===== src/rtl/cp0_regfile.sv =====
// Coprocessor-0 register file at the MEM stage: decides exception/interrupt
// entry, holds SR/Cause/EPC/PRId and services mfc0, mtc0 and eret.
module cp0_regfile #(
  parameter logic [31:0] PRID_VALUE = 32'h2017_1226,
  parameter logic [31:0] EPC_RESET  = 32'h0000_3000
) (
  input  logic        clk,
  input  logic        reset,
  input  logic [4:0]  a1,
  input  logic [4:0]  a2,
  input  logic [31:0] din,
  input  logic        we,
  input  logic [31:0] pc,
  input  logic [31:0] causein,
  input  logic [5:0]  hwint,
  input  logic        eret,
  output logic        intreq,
  output logic [31:0] epc,
  output logic [31:0] dout
);

  localparam logic [4:0] REG_SR    = 5'd12;
  localparam logic [4:0] REG_CAUSE = 5'd13;
  localparam logic [4:0] REG_EPC   = 5'd14;
  localparam logic [4:0] REG_PRID  = 5'd15;

  logic [5:0]  im_q, im_d;
  logic        exl_q, exl_d;
  logic        ie_q, ie_d;
  logic        bd_q, bd_d;
  logic [5:0]  ip_q, ip_d;
  logic [4:0]  exc_code_q, exc_code_d;
  logic [31:2] epc_q, epc_d;

  logic        irq;
  logic        exc;
  logic [31:2] epc_take;
  logic [31:0] sr_w;
  logic [31:0] cause_w;
  logic        unused_bits;

  assign unused_bits = ^{causein[30:7], causein[1:0], pc[1:0]};

  // Interrupts win over synchronous exceptions; EXL blocks any nesting.
  assign irq      = ie_q & ~exl_q & (|(hwint & im_q));
  assign exc      = ~exl_q & (causein[6:2] != 5'd0);
  assign intreq   = irq | exc;
  assign epc_take = causein[31] ? (pc[31:2] - 30'd1) : pc[31:2];

  always_comb begin
    im_d       = im_q;
    exl_d      = exl_q;
    ie_d       = ie_q;
    bd_d       = bd_q;
    ip_d       = hwint;
    exc_code_d = exc_code_q;
    epc_d      = epc_q;
    if (intreq) begin
      exl_d      = 1'b1;
      exc_code_d = irq ? 5'd0 : causein[6:2];
      bd_d       = causein[31];
      epc_d      = epc_take;
    end else if (eret) begin
      exl_d = 1'b0;
    end else if (we) begin
      case (a2)
        REG_SR: begin
          im_d  = din[15:10];
          exl_d = din[1];
          ie_d  = din[0];
        end
        REG_EPC: epc_d = din[31:2];
        default: ;
      endcase
    end
  end

  always_ff @(posedge clk or negedge reset) begin
    if (!reset) begin
      im_q       <= 6'b111111;
      exl_q      <= 1'b0;
      ie_q       <= 1'b1;
      bd_q       <= 1'b0;
      ip_q       <= 6'b0;
      exc_code_q <= 5'd0;
      epc_q      <= EPC_RESET[31:2];
    end else begin
      im_q       <= im_d;
      exl_q      <= exl_d;
      ie_q       <= ie_d;
      bd_q       <= bd_d;
      ip_q       <= ip_d;
      exc_code_q <= exc_code_d;
      epc_q      <= epc_d;
    end
  end

  assign sr_w    = {16'b0, im_q, 8'b0, exl_q, ie_q};
  assign cause_w = {bd_q, 15'b0, ip_q, 3'b0, exc_code_q, 2'b0};
  assign epc     = {epc_q, 2'b00};

  always_comb begin
    case (a1)
      REG_SR:    dout = sr_w;
      REG_CAUSE: dout = cause_w;
      REG_EPC:   dout = {epc_q, 2'b00};
      REG_PRID:  dout = PRID_VALUE;
      default:   dout = 32'd0;
    endcase
  end

endmodule


===== config.mk =====
export PLATFORM = ihp-sg13g2
export DESIGN_NAME = cp0_regfile
export DESIGN_NICKNAME = d
export VERILOG_FILES = /design/src/rtl/cp0_regfile.sv
export SDC_FILE = /design/constraint.sdc
export NUM_CORES = 1
export LEC_CHECK = 0
export ABC_AREA = 1
export BUFFER_PORTS_ARGS = -buffer_cell sg13g2_buf_2
export CELL_PAD_IN_SITES_DETAIL_PLACEMENT = 1
export CELL_PAD_IN_SITES_GLOBAL_PLACEMENT = 2
export CORE_MARGIN = 18
export CORE_UTILIZATION = 26
export DETAILED_ROUTE_END_ITERATION = 10
export GPL_ROUTABILITY_DRIVEN = 1
export PLACE_DENSITY = 0.79
export REMOVE_ABC_BUFFERS = 1
export SLEW_MARGIN = 20
export SYNTH_ARGS = -nofsm -noshare
export SYNTH_HDL_FRONTEND = slang
export SYNTH_SLANG_ARGS = --single-unit

===== constraint.sdc =====
create_clock -name clk -period 1.93 [get_ports clk]
set_input_delay 0.386 -clock clk [delete_from_list [all_inputs] [get_ports clk]]
set_output_delay 0.386 -clock clk [all_outputs]
set_load 0.01 [all_outputs]

### Word level (Yosys, flattened, before mapping)

Cells that the tools add are included.

| storage, ports and cells | value |
|---|---|
| register bits after elaboration | 50 |
| input bits | 116 |
| output and inout port bits | 65 |
| logic and storage cells | 43 |

| operators by class | value |
|---|---|
| $add $sub $neg | 1 |
| equality and inequality tests | 7 |
| mux-type cells | 11 |
| bitwise logic cells | 8 |
| reduce and logical (&&, ||, !) cells | 9 |

Operators by type and width:

| cell | count |
|---|---|
| $mux 30 | 5 |
| $pmux 32 s4 | 1 |
| $eq 5x4->1 const B | 6 |
| $sub 30x1->30 const B | 1 |
| $and 6x6->6 | 1 |
| $reduce_bool 3->1 | 2 |
| $reduce_or 6->1 | 1 |
| $mux 5 | 1 |
| $reduce_bool 5->1 | 1 |
| $mux 1 | 4 |
| $reduce_and 4->1 | 1 |
| $reduce_bool 2->1 | 2 |
| $and 1x1->1 | 3 |
| $not 1->1 | 3 |
| $reduce_and 3->1 | 1 |
| $ne 2x1->1 const B | 1 |
| $reduce_and 2->1 | 1 |
| $or 1x1->1 | 1 |

### Depth between registers and ports, before layout

Gate-level depths: netlist of the first run.

| depth | value |
|---|---|
| depth in word-level cells | 6 |
| depth in mapped cells | 13 |
| mapped depth without buffers | 13 |

### Worst setup path after synthesis of the first run

OpenSTA, ideal clock, no wires.

| path | value |
|---|---|
| path type | input port to flip-flop |
| start point | input pc[2] |
| end point | register epc_q[31] (netlist bit) |
| setup time | 119 ps |
| data arrival time | 1,514 ps |
| required time | 1,811 ps |
| slack | 297 ps |
| stages | 10 |
| buffers on the path | 0 |
| cells stage by stage | nand2b_2 nor2_2 nand4_1 nor3_2 nand4_1 nor3_2 nand3_1 nand2b_1 nand3_1 nand2_1 |

| on the way | value |
|---|---|
| cells in the longest elaborated chain, start to end | 3 |

RTL lines:

| what | line | RTL |
|---|---|---|
| from (decl) | 13 | `input logic [31:0] pc,` |
| $sub 30x1->30 | 48 | `assign epc_take = causein[31] ? (pc[31:2] - 30'd1) : pc[31:2];` |
| $mux 30 | 48 |  |
| $mux 30 | 58 | `if (intreq) begin` |
| to (signal assigned) | 86 | `epc_q <= EPC_RESET[31:2];` |
| to (signal assigned) | 94 | `epc_q <= epc_d;` |
| to (decl) | 33 | `logic [31:2] epc_q, epc_d;` |

No other way between the ends.
A chain may end at the register's enable or synchronous reset.

### Final worst setup path of the first run

| path | value |
|---|---|
| start point | input pc[2] |
| end point | register epc_q[30] (netlist bit) |

The elaborated chain is that of the path after synthesis.

==> summary.txt, run 1 <==
Drt
  • Via density: about 5.4
  • Initial DRC count: ~110
  • Mean routed wirelength per cell: roughly 29 µm
  • DRC errors left: 0
  • Final WL: 17.99 mm
  • Antenna-violating nets left: 0
  • Vias: roughly 3300
  • Drt pass-1 iters: 4

Synthesis
  • Syn avg cell area: 13.04 µm²
  • Cell area after synthesis: about 5500 µm²
  • Yosys reg bits: 50
  • Synth cell types: 28
  • Synth warnings: 1
  • Most frequent cell after synthesis: nand2_1
  • Top cells by area, synth: dfrbpq_1 45%, nand2_1 11%, o21ai_1 8.1%, inv_1 6.2%, nand3_1 5.4%
  • Sequential-to-total area share from yosys stat: 0.4453
  • Top cells by count, synth: 80 x nand2_1, 63 x inv_1, 50 x dfrbpq_1
  • Synth Flop Type: dfrbpq_1
  • Syn Inst Count: ~420
  • Share of the synthesized area in the top cell type: 0.4453
  • Leading area contributor after synthesis: dfrbpq_1

Power and ir drop
  • Max VDD drop: approximately 13000 µV
  • Pwr per Cell Area: between 500 and 600 nW/µm²
  • Leakage: just over 800 nW

Die
  • Row count: 38
  • Core box area: between 20000 and 25000 µm²
  • Die Area: roughly 33000 µm²
  • Die H: about 180 µm
  • Initial Util: 0.2642
  • TAP cells: 0
  • Die X: around 180 µm
  • Ports: 181

STA
  • Final min period: 1.744 ns
  • WHS: about 0.29 ns
  • Max-fanout violation count: 0
  • Setup violators final: 0
  • Final Hold Viols: 0
  • Worst Tran Pin Value: around 0.25 ns
  • Fmax: 0.5734 GHz
  • Period utilization: 0.9036
  • Final-report max-slew violation count: 0
  • RSZ-0062 raised after global routing: no
  • Rel. slew slack: 0.9017
  • Clock Skew: around 0.006 ns

Critical path
  • Crit end category: register
  • Most used cell, CP: nand2_1
  • Worst EP arrival: ~1.8 ns
  • CP Launch Type: input pin
  • Kind of critical path: in -> reg
  • Worst-path fanout max: 5
  • Max incr delay on CP: 0.14 ns
  • FF-to-FF setup slack: approximately 0.5 ns
  • Required time of the critical path: approximately 2.0 ns
  • CP max-delay cell: nor3_2
  • CP cell instances: buf_2 -> nand2b_2 -> nor2_2 -> nand4_1 -> buf_2 -> nor3_2 -> nand4_1 -> buf_2 -> nor3_2 -> nand2_1 -> nand2_1 -> nand3_1 -> nand2_1 -> nand2_1

Finish
  • Share of layout cells above drive strength 1: 0.2864
  • Syn-to-layout area delta: 33.51%
  • Final nets: between 700 and 800
  • # fillers: 1632
  • Antenna diodes: 0
  • Post-layout util: 0.3527

Clocking
  • Total CTS buffers: 9
  • H-tree levels: 3
  • Clock sink total: 50
  • Setup Fix Bufs, Post-CTS: 0
  • CTS Hold Buffers Added: 0
  • PostCTS Resize Cnt: 0
  • TritonCTS clock tree: built
  • Worst skew pair latency: ~0.18 ns
  • Root Driver: buf_8
  • CTS clk-pin slew, worst paths: 0.03 ns
  • Clk buf depth: 2

Global routing
  • Metal3 Resource Use GR: 0.1167
  • Initial antenna violation count: 0
  • GR Layer Usage Metal2: 0.1816
  • Largest net degree at the start of global routing: 9
  • Total gr overflow: 0
  • Gr busiest metal: Metal2
  • Routing usage on Metal4: 0
  • Global-route wire length before repair: 26.89 mm
  • Vias in the first global route: 3721
  • Global-route usage over all layers: 0.07270

Place
  • DP HPWL: ~15 mm
  • Routability cong.: approximately 0.54
  • IO Port Bufs: 150

Job
  • Maxcap violations: 0

Worst hold path
  • HP Class: reg -> reg

Run status
  • Status: complete, no violations
[per-layer routing]
metal,wire (µm),vias up,part of all wire
Metal4,259,0,0.014
Metal5,0,-,0
Metal1,-,1797,-
Metal3,7963,31,0.44
Metal2,9767,1498,0.54
[final timing paths]
check | start | end | cells after the start
max | pc[2] | epc_q[30]$_DFFE_PN0P_ | 14
min | im_q[1]$_DFFE_PN1P_ | im_q[1]$_DFFE_PN1P_ | 2
max reg2reg | im_q[4]$_DFFE_PN1P_ | epc_q[5]$_DFFE_PN0P_ | 10
min reg2reg | im_q[1]$_DFFE_PN1P_ | im_q[1]$_DFFE_PN1P_ | 2
max in group asynchronous | reset | exc_code_q[1]$_DFFE_PN0P_ | 3
min in group asynchronous | reset | epc_q[16]$_DFFE_PN0P_ | 1
[cell usage in the layout, fill, tap and decap left out, drive strengths merged]
cell type and count:
inv 69, nor2b 9, nor4 1, and2 2
a21o 2, a22oi 9, dfrbpq 50, nor3 12
o21ai 49, nand2b 20, xnor2 5, nor2 41
nand4 4, buf 205, tielo 2, or4 1
and3 1, a21oi 15, nand2 81, nand3 33
nand3b 1, a221oi 6
[area by class of cell]
| class | instances | area, µm² | area share |
|---|---|---|---|
| Multi-Input combinational cell | 292 | 2573 | 0.3503 |
| Tie cell | 2 | 14.52 | 0.001976 |
| Sequential cell | 50 | 2449 | 0.3335 |
| Clock inverter | 6 | 32.66 | 0.004447 |
| Clock buffer | 9 | 212.3 | 0.02890 |
| Inverter | 63 | 342.9 | 0.04669 |
| Timing Repair Buffer | 196 | 1720 | 0.2342 |
[critical path, delay by kind of cell]
family | cells | cell delay (ns)
buffers and inverters | 3 | 0.32
AND/OR/NAND/NOR | 11 | 1.11
[through the flow]
step	instances	worst slack, ns	power, mW	area (µm²)	setup TNS [ns]
floorplan	407	-0.3460	2.773	5380	-4.750
global placement	602	0.02655	3.480	7091	0
detailed placement	602	-0.06545	3.510	7091	-0.07314
CTS	617	0.1167	4.156	7336	0
global route	618	0.07135	4.375	7345	0
finish	618	0.1861	4.101	7345	0
[power by group]
group / internal (mW) / total, mW / switching, mW
logic: 0.561 / 1.35 / 0.785
clock network: 0.353 / 0.638 / 0.284
registers: 1.96 / 2.12 / 0.154
total: 2.88 / 4.10 / 1.22
[flip-flops by register name (all words and copies together), names as in the netlist]
signal	count
epc_q	30
im_q	6
ip_q	6
exc_code_q	5
bd_q	1
exl_q	1
ie_q	1
[kinds of logic (layout without fill, tap and decap cells)]
kind of cell | after synthesis | after routing | share of synthesized area
and+or+nand+nor | 206 | 206 | 0.3107
AOI/OAI and AO/OA | 81 | 81 | 0.1437
buffers and inverters | 79 | 274 | 0.08576
DFF | 50 | 50 | 0.4453
xor gates and xnor gates | 5 | 5 | 0.01319
other | 1 | 2 | 0.001319
(Power assumes the default switching activity.)
==> run 2: changes to the inputs <==
ABC_AREA = 0   (was 1)
ABC_CLOCK_PERIOD_IN_PS = 1930   (was default)
CAP_MARGIN = 20   (was default)
CORE_UTILIZATION = 29   (was 26)
==> run 2 against run 1 <==
Global-route usage shrank 0.35 points; clock skew shrank 0.0011 ns; die area shrank 2.1%; synthesized cell count shrank 18%; setup slack gained 0.070 ns; largest cell class unchanged; routed wire length shrank 6.7%; maximum frequency grew 4.2%; via count shrank 11%; first-iteration DRC count grew 8.9%; sequential cell count is the same; cell area grew 4.7%; critical path depth shrank 6.
==> summary.txt, run 2 <==
Run status
  • Status: complete, no violations (unchanged)

Critical path
  • Worst-path fanout max: 8 (was 5)
  • Worst EP arrival: 1.29 ns (was 1.81 ns)
  • CP Launch Type: input pin (unchanged)
  • Required time of the critical path: 1.54 ns (was 1.99 ns)
  • Crit end category: output pin (was register)
  • Kind of critical path: in -> out (was in -> reg)

Die
  • Die X: 179.6 µm (was 181.5 µm)
  • Die Area: 32240 µm² (was 32930 µm²)
  • Ports: 181 (unchanged)
  • TAP cells: 0 (unchanged)
  • Die H: 179.6 µm (was 181.5 µm)
  • Core box area: 20010 µm² (was 20820 µm²)
  • Initial Util: 0.2987 (was 0.2642)
  • Row count: 37 (was 38)

Synthesis
  • Synth warnings: 1 (unchanged)
  • Yosys reg bits: 50 (unchanged)
  • Synth cell types: 30 (was 28)
  • Leading area contributor after synthesis: dfrbpq_1 (unchanged)
  • Sequential-to-total area share from yosys stat: 0.4099 (was 0.4453)
  • Share of the synthesized area in the top cell type: 0.4099 (was 0.4453)
  • Most frequent cell after synthesis: mux2_1 (was nand2_1)
  • Cell area after synthesis: 5977 µm² (was 5501 µm²)
  • Syn Inst Count: 348 (was 422)
  • Syn avg cell area: 17.17 µm² (was 13.04 µm²)
  • Top cells by area, synth: dfrbpq_1 41%, mux2_1 22%, xor2_1 5.3%, nor2_1 3.5%, nor4_1 3.5% (was dfrbpq_1 45%, nand2_1 11%, o21ai_1 8.1%, inv_1 6.2%, nand3_1 5.4%)
  • Synth Flop Type: dfrbpq_1 (unchanged)
  • Top cells by count, synth: 73 x mux2_1, 50 x dfrbpq_1, 29 x nor2_1 (was 80 x nand2_1, 63 x inv_1, 50 x dfrbpq_1)

Clocking
  • PostCTS Resize Cnt: 0 (unchanged)
  • Root Driver: buf_8 (unchanged)
  • TritonCTS clock tree: built (unchanged)
  • Total CTS buffers: 9 (unchanged)
  • CTS clk-pin slew, worst paths: 0.03 ns (about the same)
  • H-tree levels: 3 (unchanged)
  • Worst skew pair latency: 0.18 ns (about the same)
  • Clk buf depth: 2 (unchanged)
  • CTS Hold Buffers Added: 0 (unchanged)
  • Clock sink total: 50 (unchanged)
  • Setup Fix Bufs, Post-CTS: 0 (unchanged)

STA
  • Final Hold Viols: 0 (unchanged)
  • WHS: 0.3051 ns (was 0.2907 ns)
  • Fmax: 0.5976 GHz (was 0.5734 GHz)
  • Setup violators final: 0 (unchanged)
  • Final-report max-slew violation count: 0 (unchanged)
  • Max-fanout violation count: 0 (unchanged)
  • RSZ-0062 raised after global routing: no (unchanged)
  • Clock Skew: 0.004795 ns (was 0.005864 ns)
  • Worst Tran Pin Value: 0.3004 ns (was 0.2464 ns)
  • Rel. slew slack: 0.8802 (was 0.9017)
  • Period utilization: 0.8671 (was 0.9036)
  • Final min period: 1.673 ns (was 1.744 ns)

Finish
  • Antenna diodes: 0 (unchanged)
  • Syn-to-layout area delta: 28.72% (was 33.51%)
  • Design area: 7693 µm² (was 7345 µm²)
  • Max reg flops: 30 (unchanged)
  • Biggest register: epc_q (unchanged)
  • Commonest non-fill, non-tap cells in the layout: 155 x buf_2, 73 x mux2_1, 50 x dfrbpq_1 (was 160 x buf_2, 80 x nand2_1, 69 x inv_1)
  • Share of layout cells above drive strength 1: 0.3214 (was 0.2864)
  • Largest registers: epc_q x30, im_q x6, ip_q x6 (unchanged)
  • Final nets: 644 (was 730)
  • Commonest non-fill, non-tap cell in the layout: buf_2 (unchanged)

Place
  • Routability cong.: 0.5502 (was 0.5383)
  • IO Port Bufs: 150 (unchanged)
  • DP HPWL: 14.13 mm (was 15.43 mm)
  • Dpl cell area: 7448 µm² (was 7091 µm²)

Drt
  • Mean routed wirelength per cell: 31.54 µm (was 29.11 µm)
  • Antenna-violating nets left: 0 (unchanged)
  • Final WL: 16.78 mm (was 17.99 mm)
  • Drt pass-1 iters: 4 (unchanged)
  • Initial DRC count: 122 (was 112)
  • DRC errors left: 0 (unchanged)
  • Vias: 2965 (was 3326)
  • Via density: 5.573 (was 5.382)

Global routing
  • Global-route wire length before repair: 24.53 mm (was 26.89 mm)
  • Initial antenna violation count: 0 (unchanged)
  • Total gr overflow: 0 (unchanged)
  • Global-route usage over all layers: 0.06922 (was 0.07270)
  • Largest net degree at the start of global routing: 9 (unchanged)
  • Vias in the first global route: 3320 (was 3721)

Power and ir drop
  • Max VDD drop: 4606 µV (was 12720 µV)
  • Leakage: 762.6 nW (was 814.9 nW)
  • Pwr per Cell Area: 520.3 nW/µm² (was 558.3 nW/µm²)

Worst hold path
  • HP Class: in -> reg (was reg -> reg)

Job
  • Maxcap violations: 0 (unchanged)
==> run 2: cell count changes after synthesis, sizes merged, moves of 9 or more <==
cell / change
nor2: -12
mux2: +73
nand2: -66
nand3: -32
buf: +11
nand2b: -15
a21oi: -10
xor2: +22
inv: -45
nor4: +21
or2: +9
and2: +10
o21ai: -37
==> run 2: layout make-up <==
| class | count | area [µm²] |
|---|---|---|
| Clock buffer | 9 | 212.3 |
| Clock inverter | 6 | 32.66 |
| Fill cell | 1461 | 12310 |
| Inverter | 18 | 97.98 |
| Multi-Input combinational cell | 252 | 3150 |
| Sequential cell | 50 | 2449 |
| Tie cell | 2 | 14.52 |
| Timing Repair Buffer | 195 | 1736 |
==> run 2: report_power, final <==
group	total, mW	switching (mW)	internal (mW)
combinational	1.26	0.510	0.754
sequential	2.10	0.191	1.91
clock	0.634	0.281	0.353
total	4.00	0.981	3.02
==> run 2: worst max-delay path, cell delays in order <==
cell and delay [ns]:
buf_2 0.06, nor2b_1 0.08, nor4_2 0.20, a21oi_2 0.15, o21ai_1 0.16, buf_8 0.13, inv_1 0.03, buf_2 0.08
==> run 2: final timing paths <==
| check | cells past startpoint | startpoint | to | slack [ns] |
|---|---|---|---|---|
| max reg2reg | 7 | im_q[0]$_DFFE_PN1P_ | epc_q[25]$_DFFE_PN0P_ | 0.47 |
| min | 1 | hwint[4] | ip_q[4]$_DFF_PN0_ | 0.31 |
| min in group asynchronous | 1 | reset | exc_code_q[3]$_DFFE_PN0P_ | 0.45 |
| min reg2reg | 1 | exc_code_q[4]$_DFFE_PN0P_ | exc_code_q[4]$_DFFE_PN0P_ | 0.32 |
| max | 8 | hwint[0] | intreq | 0.26 |
| max in group asynchronous | 3 | reset | epc_q[6]$_DFFE_PN0P_ | 0.95 |
==> run 2: metal layers <==
metal	wire length, µm	up-vias	share of wire	track usage
Metal5	0	-	0	0
Metal4	177	0	0.011	0
Metal3	7349	13	0.44	0.1092
Metal2	9252	1352	0.55	0.1748
Metal1	-	1600	-	-
==> run 2: kinds of logic after synthesis <==
family                 after synthesis  share of synthesized area
XOR/XNOR                            27                    0.06558
multiplexers                        73                     0.2216
buffers and inverters               45                    0.06193
flip-flops                          50                     0.4099
other                                1                   0.001214
AO/OA/AOI/OAI                       30                    0.05185
AND/OR/NAND/NOR                    122                     0.1879
==> run 2: stage by stage <==
step / power (mW) / setup TNS [ns] / worst slack [ns] / std cells / util
CTS: 4.044 / 0 / 0.2385 / 532 / 0.3845
detailed placement: 3.403 / 0 / 0.1859 / 517 / 0.3723
global route: 4.207 / 0 / 0.1682 / 532 / 0.3845
floorplan: 2.880 / -25.37 / -0.8066 / 322 / -
global placement: 3.378 / 0 / 0.2112 / 517 / 0.3723
finish: 4.003 / 0 / 0.2565 / 532 / 0.3845
